[src/rtl/sumsq_pkg.sv]
// sumsq_pkg: shared helpers for the sum-of-squares stream.
// Quantisation mask, round/saturate and ceiling-log2 functions.
package sumsq_pkg;

  function automatic int clog2(input int n);
    int r = 0;
    for (int i = 0; i < 31; i++)
      if ((1 << i) < n) r = i + 1;
    return r;
  endfunction

  // Ones in bits [w-1:drop], zeros elsewhere.
  function automatic logic [63:0] qmask(input int w, input int drop);
    logic [63:0] m;
    m = '0;
    for (int i = 0; i < 64; i++)
      m[i] = (i >= drop) && (i < w);
    return m;
  endfunction

  // Half-up rounding to the kept bits; carry out of w bits
  // saturates to the largest representable masked value.
  function automatic logic [63:0] round_sat(input logic [63:0] v,
                                            input int w,
                                            input int drop);
    logic [63:0] t;
    if (drop == 0) return v & qmask(w, 0);
    t = v + (64'd1 << (drop - 1));
    if (t >= (64'd1 << w)) return qmask(w, drop);
    return t & qmask(w, drop);
  endfunction

endpackage

[src/rtl/sumsq_addtree.sv]
// sumsq_addtree: combinational unsigned sum of N packed W-bit terms.
// Ports: terms (N*W, term 0 in LSBs) -> sum (W+clog2(N)).
module sumsq_addtree
  import sumsq_pkg::*;
#(
  parameter int W = 28,
  parameter int N = 2,
  localparam int SW = W + clog2(N)
) (
  input  logic [N*W-1:0] terms,
  output logic [SW-1:0]  sum
);

  always_comb begin
    sum = '0;
    for (int i = 0; i < N; i++)
      sum = sum + SW'(terms[i*W +: W]);
  end

endmodule

[src/rtl/sumsq_stream.sv]
// sumsq_stream: 3-stage square / sum / frame-accumulate stream with valid/ready.
// Ports: clk, rstn, acc_len, in_* (valid/ready/data/last), out_* (valid/ready/data/count). Macro SUMSQ_STREAM_ROUND_EN selects rounding.
module sumsq_stream
  import sumsq_pkg::*;
#(
  parameter int N_CH      = 2,
  parameter int IWL_IN    = 2,
  parameter int FWL_IN    = 12,
  parameter int FWL_Q     = 12,
  parameter int FWL_C     = 24,
  parameter int ACC_LEN_W = 8,
  localparam int IN_W  = IWL_IN + FWL_IN,
  localparam int SQ_W  = 2 * IN_W,
  localparam int SUM_W = SQ_W + clog2(N_CH),
  localparam int OUT_W = SUM_W + ACC_LEN_W
) (
  input  logic                 clk,
  input  logic                 rstn,
  input  logic [ACC_LEN_W-1:0] acc_len,
  input  logic                 in_valid,
  output logic                 in_ready,
  input  logic [N_CH*IN_W-1:0] in_data,
  input  logic                 in_last,
  output logic                 out_valid,
  input  logic                 out_ready,
  output logic [OUT_W-1:0]     out_data,
  output logic [ACC_LEN_W-1:0] out_count
);

  localparam int QDROP = FWL_IN - FWL_Q;
  localparam int CDROP = 2 * FWL_IN - FWL_C;
  localparam logic [IN_W-1:0] IMASK = IN_W'(qmask(IN_W, QDROP));

  logic [N_CH-1:0][SQ_W-1:0] sq_d;
  logic [N_CH-1:0][SQ_W-1:0] s1_sq;
  logic                      s1_valid;
  logic                      s1_last;
  logic [SUM_W-1:0]          sum_d;
  logic [SUM_W-1:0]          s2_sum;
  logic                      s2_valid;
  logic                      s2_last;
  logic [OUT_W-1:0]          acc;
  logic [ACC_LEN_W-1:0]      cnt;
  logic [ACC_LEN_W-1:0]      len;
  logic                      busy;

  logic                      s3_take;
  logic                      s2_ready;
  logic                      s1_ready;
  logic [OUT_W-1:0]          nacc;
  logic [ACC_LEN_W-1:0]      ncnt;
  logic [ACC_LEN_W-1:0]      nlen;
  logic                      close;
  logic [OUT_W-1:0]          qout;

  always_comb begin
    sq_d = '0;
    for (int c = 0; c < N_CH; c++)
      sq_d[c] = SQ_W'(in_data[c*IN_W +: IN_W] & IMASK)
              * SQ_W'(in_data[c*IN_W +: IN_W] & IMASK);
  end

  sumsq_addtree #(
    .W(SQ_W),
    .N(N_CH)
  ) u_tree (
    .terms(s1_sq),
    .sum  (sum_d)
  );

  // S3 absorbs only when the result register is free or leaving.
  assign s3_take  = s2_valid && (!out_valid || out_ready);
  assign s2_ready = !s2_valid || s3_take;
  assign s1_ready = !s1_valid || s2_ready;
  assign in_ready = s1_ready;

  // busy is low when idle or when the last frame just closed,
  // so the next sample always opens a fresh frame.
  always_comb begin
    if (!busy) begin
      nacc = OUT_W'(s2_sum);
      ncnt = ACC_LEN_W'(1);
      nlen = (acc_len == '0) ? ACC_LEN_W'(1) : acc_len;
    end else begin
      nacc = acc + OUT_W'(s2_sum);
      ncnt = cnt + ACC_LEN_W'(1);
      nlen = len;
    end
    close = (ncnt == nlen) || s2_last;
  end

`ifdef SUMSQ_STREAM_ROUND_EN
  assign qout = OUT_W'(round_sat(64'(nacc), OUT_W, CDROP));
`else
  assign qout = OUT_W'(64'(nacc) & qmask(OUT_W, CDROP));
`endif

  always_ff @(posedge clk or negedge rstn) begin
    if (!rstn) begin
      s1_valid  <= 1'b0;
      s1_sq     <= '0;
      s1_last   <= 1'b0;
      s2_valid  <= 1'b0;
      s2_sum    <= '0;
      s2_last   <= 1'b0;
      acc       <= '0;
      cnt       <= '0;
      len       <= '0;
      busy      <= 1'b0;
      out_valid <= 1'b0;
      out_data  <= '0;
      out_count <= '0;
    end else begin
      if (s1_ready) begin
        s1_valid <= in_valid;
        if (in_valid) begin
          s1_sq   <= sq_d;
          s1_last <= in_last;
        end
      end
      if (s2_ready) begin
        s2_valid <= s1_valid;
        if (s1_valid) begin
          s2_sum  <= sum_d;
          s2_last <= s1_last;
        end
      end
      if (s3_take) begin
        acc       <= nacc;
        cnt       <= ncnt;
        len       <= nlen;
        busy      <= !close;
        out_valid <= close;
        if (close) begin
          out_data  <= qout;
          out_count <= ncnt;
        end
      end else if (out_valid && out_ready) begin
        out_valid <= 1'b0;
      end
    end
  end

endmodule

[config.mk]
export PLATFORM = ihp-sg13g2
export DESIGN_NAME = sumsq_stream
export DESIGN_NICKNAME = d
export VERILOG_FILES = /design/src/rtl/sumsq_pkg.sv /design/src/rtl/sumsq_addtree.sv /design/src/rtl/sumsq_stream.sv
export SDC_FILE = /design/constraint.sdc
export NUM_CORES = 1
export LEC_CHECK = 0
export ABC_AREA = 1
export BUFFER_PORTS_ARGS = -buffer_cell sg13g2_buf_2
export CORE_AREA = 18 18 327 330
export DETAILED_ROUTE_END_ITERATION = 7
export DIE_AREA = 0 0 345 348
export PLACE_DENSITY = 0.68
export SLEW_MARGIN = 15
export SYNTH_ARGS = -nofsm -noshare
export SYNTH_HDL_FRONTEND = slang
export SYNTH_HIERARCHICAL = 1
export SYNTH_SLANG_ARGS = --single-unit
export TNS_END_PERCENT = 10
[constraint.sdc]
create_clock -name clk -period 3.55 [get_ports clk]
set_input_delay 0.1775 -clock clk [delete_from_list [all_inputs] [get_ports clk]]
set_output_delay 0.1775 -clock clk [all_outputs]
set_load 0.01 [all_outputs]
==> metrics.txt, run 1 <==
Fmax achieved 320 MHz; worst r2r dst acc[27]; WHS 83.8 ps; hpwl dp 66.4 mm; number of DRC markers in iteration 0 968; htree depth 5; ANT cells 0; CTS clk-pin slew, worst paths 20 ps; failing checks fanout limit; Largest stage delay, worst path 230 ps; Placer Congestion 0.485; outcome finished, violations left; CP startpoint kind primary input; top_reg_cell synth dfrbpq_1; yosys warns 4; Slowest-stage cell, CP xnor2_1; most used cell, CP nand2_2; #FFs+latches synth 187; Post-Layout Inst Area 44,600 um2; RSZ-0062 raised after global routing no; LEAKAGE 3380 nW; Detailed Routing Iterations Pass 1 5; cts hold-fix bufs 1; Worst Path Arrival 3280 ps; Fin. Hold Viols 0; Hold EP s1_valid; largest net degree at the start of global routing 17; IO buf count 87; Compound-Gate Fraction of Synth Area 12.9%; post-CTS setup buffers 0; worst vdd ir 0.0274 V; Taps Inserted 0; Bufs and invs on worst path 3; total global routing overflow 0; cell area power density 393 nW/um2; initial antenna violation count 0; Clk Latency, worst-skew pair 290 ps; xor/xnor cell area share of the yosys netlist 15.2%; Routed Antenna Nets 0; Total GRT Usage 8.35%; Nets 4,008; flop-to-flop setup slack 610 ps; max-fanout violation count 1; Core Box Area 95,700 um2; simple-gate area share of the yosys netlist 37.7%; Chip Width 345 um; Worst Setup End Kind register; max-slew headroom at the worst pin 80.2%; syn_area_per_cell 11.2 um2; post-CTS sizing 0; R2R depth 29; Placed Instances 3,915; Hold WC Path Type primary input to register; WS Path Type primary input to register; final period utilization 88.1%; FF-to-FF Start s2_sum[1]; DR vias 22,492; Max-Cap Viols 0; CTS buffer count 49; Critical Path RT 3700 ps; Slew Viols, Final 0; row count 82; Placed Area 42,300 um2; Top-Level Pins 88; synth unique cells 37; initial core utilization 44.5%; Vias/cell 5.67; hold path cells 3; fin crit period 3130 ps; overall routed net length 78.3 mm; fraction of layout cells with a size suffix above 1 11.8%; vias in the first global route 22,118; CTS tree built; wire per inst 19.7 um; root buffer cell buf_16; HP Start in_valid; Sink Count 187; clk_skew 7.70 ps; cell count after synthesis 3,800; crit-path max FO 8; Mapped Area 42,500 um2; worst slew pin tran 497 ps; Bufs on Longest Clock Path 3; first-pass GRT wire length 127 mm; total die area 120,000 um2; residual DRC count 0; Layout Utilization 46.6%; aggregate negative setup slack 0 ps; P&R area growth vs syn 4.83%; Final setup viols 0; fin cells 3,970; die height 348 um; main combinational cell family by area after synthesis simple AND/OR/NAND/NOR gates; sequential-to-total area share from yosys stat 21.5%; Fillers 6,114; Crit path max-delay family simple AND/OR/NAND/NOR gates; fraction of synthesized area in multiplexers 0.938%
==> worst min-delay path, delay by kind of cell <==
family | cells | cell delay, ps
buf+inv | 2 | 90
simple gates | 1 | 40
==> synthesized netlist by cell type (14+ instances only) <==
master    instances  area (um2)
nand3_1         239        2170
inv_2            28         203
dfrbpq_1        187        9160
mux2_1           22         399
nand2_2         212        2310
xnor2_1         323        4690
or2_1            20         181
and2_1           28         254
nor3_1           19         172
nand2b_1         78         708
nor2_1          442        3210
a21oi_1         365        3310
buf_1            51         370
nand2b_2         22         319
buf_8            52        1230
xor2_1          122        1770
a22oi_1          42         456
nor2b_1          84         762
nand2_1         729        5290
o21ai_1         138        1250
a21o_1           14         178
a21oi_2          19         276
inv_1           473        2570
nor2_2           22         240
==> state kept, by name (all words and copies together), names as in the netlist <==
name / count
s2_last: 1
s1_valid: 1
acc: 37
busy: 1
out_valid: 1
s2_valid: 1
len: 8
s2_sum: 29
cnt: 8
s1_sq: 54
s1_last: 1
out_data: 37
out_count: 8
==> routing by layer <==
layer	up-vias	track usage, %	wire length [um]
Metal3	393	14.3	35700
Metal2	9753	19.5	40500
Metal4	10	0.0173	2050
Metal5	-	0	47
Metal1	12336	-	-
==> report_power, final <==
part | internal, mW | total, mW | switching (mW)
Sequential | 4.22 | 4.64 | 0.418
Combinational | 4.02 | 10.1 | 6.12
Clock | 2.00 | 2.77 | 0.767
Total | 10.2 | 17.5 | 7.30
==> layout make-up <==
type	count	area (um2)	area share (%)
multi-input cells	2977	28400	63.6
flip-flops and latches	187	9160	20.5
inverters	506	2830	6.35
clock buffers	49	2220	4.98
repair buffers	242	1940	4.35
tie cells	4	29.0	0.0651
clock inverters	5	27.2	0.0610
==> worst max-delay path by stage <==
| stage | startpoint | end | slack [ps] | cells after the start |
|---|---|---|---|---|
| detailed placement | in_data[5] | s1_sq[16] | 160 | 34 |
| floorplan | in_data[12] | s1_sq[26] | 730 | 32 |
| finish | in_data[12] | s1_sq[27] | 420 | 32 |
| global route | in_data[5] | s1_sq[24] | 20 | 39 |
| CTS | in_data[5] | s1_sq[16] | 460 | 34 |
| global placement | in_data[17] | s1_sq[46] | 260 | 26 |
==> cell families (layout without fill, tap and decap cells) <==
kind of cell / Yosys count / count (layout)
AOI/OAI and AO/OA: 580 / 580
xor gates and xnor gates: 445 / 445
buffers and inverters: 635 / 802
DFF: 187 / 187
muxes: 22 / 22
other: 1 / 4
and+or+nand+nor: 1930 / 1930
==> metrics by stage <==
step	power [mW]	worst slack, ps
5_1_grt	19.1	24.6
3_3_place_gp	14.6	262
2_1_floorplan	12.7	732
6_report	17.5	422
4_1_cts	17.6	460
3_5_place_dp	14.8	159
==> placed cells by master (no fill, tap or decap), drive strengths merged, types with 21 or more instances in the layout <==
master  count
a21oi     384
a22oi      42
and2       28
buf       290
dfrbpq    187
inv       511
mux2       22
nand2     941
nand2b    100
nand3     239
nor2      464
nor2b      88
nor3       21
o21ai     138
or2        29
xnor2     323
xor2      122
No activity file was read; power rests on OpenSTA's default activity.
==> run 2: changes to the inputs <==
--- a/config.mk
+++ b/config.mk
@@ -7,10 +7,12 @@
 export LEC_CHECK = 0
 export ABC_AREA = 1
 export BUFFER_PORTS_ARGS = -buffer_cell sg13g2_buf_2
+export CELL_PAD_IN_SITES_DETAIL_PLACEMENT = 1
+export CELL_PAD_IN_SITES_GLOBAL_PLACEMENT = 1
 export CORE_AREA = 18 18 327 330
 export DETAILED_ROUTE_END_ITERATION = 7
 export DIE_AREA = 0 0 345 348
-export PLACE_DENSITY = 0.68
+export PLACE_DENSITY = 0.85
 export SLEW_MARGIN = 15
 export SYNTH_ARGS = -nofsm -noshare
 export SYNTH_HDL_FRONTEND = slang
==> metrics.txt, run 2 (same netlist as run 1, synthesis figures left out) <==
Taps Inserted 0; Top-Level Pins 88; total die area 120,000 um2; Fmax achieved 310 MHz; WS Path Type primary input to register; Metal2 GRT Util 24.7%; Hold WC Path Type primary input to register; Seq. cell area 9160 um2; CTS clk-pin slew, worst paths 20 ps; vias in the first global route 24,138; number of DRC markers in iteration 0 985; Sink Count 187; fraction of layout cells with a size suffix above 1 11.8%; WHS 74.9 ps; HP Start out_ready; Tot Pwr 18.0 mW; Worst Path Arrival 3400 ps; first-pass GRT wire length 149 mm; ANT cells 0; GRT busiest layer Metal2; cts hold-fix bufs 0; cell area power density 403 nW/um2; GR Util Metal4 0.249%; Slew Viols, Final 0; Detailed Routing Iterations Pass 1 5; Bufs on Longest Clock Path 3; CTS tree built; Critical Path RT 3720 ps; Vias/cell 5.81; worst r2r dst acc[33]; Worst Setup End Kind register; Clk Latency, worst-skew pair 290 ps; top flop regs s1_sq x54, acc x37, out_data x37; RSZ-0062 raised after global routing yes; most frequent cells in the layout nand2_1 (729), inv_1 (478), nor2_1 (442), a21oi_1 (365), xnor2_1 (323); die height 348 um; outcome finished, violations left; CTS buffer count 49; root buffer cell buf_16; max reg flops 54; Crit path max-delay family simple AND/OR/NAND/NOR gates; Routed Antenna Nets 0; Layout Utilization 46.6%; max-fanout violation count 1; final period utilization 90.9%; IO buf count 87; critical path depth in cells 34; residual DRC count 0; LEAKAGE 2950 nW; Fillers 7,577; Top reg by flops s1_sq; fin crit period 3230 ps; Max-Cap Viols 0; post-CTS sizing 0; Chip Width 345 um; area of the multi-input gates 28,400 um2; overall routed net length 91.4 mm; P&R area growth vs syn 4.87%; worst slew pin tran 441 ps; initial antenna violation count 0; hpwl dp 76.5 mm; R2R depth 30; largest net degree at the start of global routing 17; htree depth 5; hold path cells 2; total global routing overflow 0; Hold EP out_valid; FF-to-FF Start s2_sum[1]; commonest non-fill, non-tap cell in the layout nand2_1; initial core utilization 44.5%; post-CTS setup buffers 0; Metal3 Use GR 15.2%; Final setup viols 0; CP startpoint kind primary input; Nets 4,011; row count 82; failing checks fanout limit; Slowest-stage cell, CP xnor2_1; worst vdd ir 0.0129 V; crit-path max FO 6; Core Box Area 95,700 um2; Fin. Hold Viols 0; Bufs and invs on worst path 3; most used cell, CP nand2_1; flop-to-flop setup slack 400 ps; Placer Congestion 0.487; DR vias 23,085; clk_skew 9.53 ps; Total GRT Usage 9.83%; Largest stage delay, worst path 210 ps; max-slew headroom at the worst pin 82.4%; wire per inst 23.0 um
-- run 2: worst max-delay path by stage --
| stage | end | start |
|---|---|---|
| global placement | s1_sq[46] | in_data[19] |
| floorplan | s1_sq[26] | in_data[12] |
| detailed placement | s1_sq[54] | in_data[16] |
| global route | s1_sq[54] | in_data[16] |
| CTS | s1_sq[54] | in_data[16] |
| finish | s1_sq[54] | in_data[16] |
-- run 2: stage by stage --
step	instances	TNS (ps)	instance area (um2)	worst slack, ps
6_report	3973	0	44600	323
5_1_grt	3973	-4.73	44600	-4.73
4_1_cts	3973	0	44600	349
3_5_place_dp	3919	0	42400	45.5
3_3_place_gp	3919	0	42400	194
2_1_floorplan	3803	0	42600	732
-- run 2: cell type report --
type	count	area share [%]
Timing Repair Buffer	245	4.38
Multi-Input combinational cell	2977	63.6
Clock inverter	5	0.0610
Tie cell	4	0.0651
Inverter	506	6.35
Sequential cell	187	20.5
Clock buffer	49	4.98
-- run 2: routing by layer --
metal | up-vias | wire length, um
Metal1 | 12335 | -
Metal2 | 10372 | 50200
Metal3 | 378 | 38700
Metal4 | 0 | 2550
Metal5 | - | 0
-- run 2: report_power, final --
| part | switching [mW] | internal (mW) | total [mW] |
|---|---|---|---|
| logic | 6.49 | 4.04 | 10.5 |
| registers | 0.447 | 4.22 | 4.67 |
| clock network | 0.791 | 2.00 | 2.80 |
| total | 7.73 | 10.3 | 18.0 |
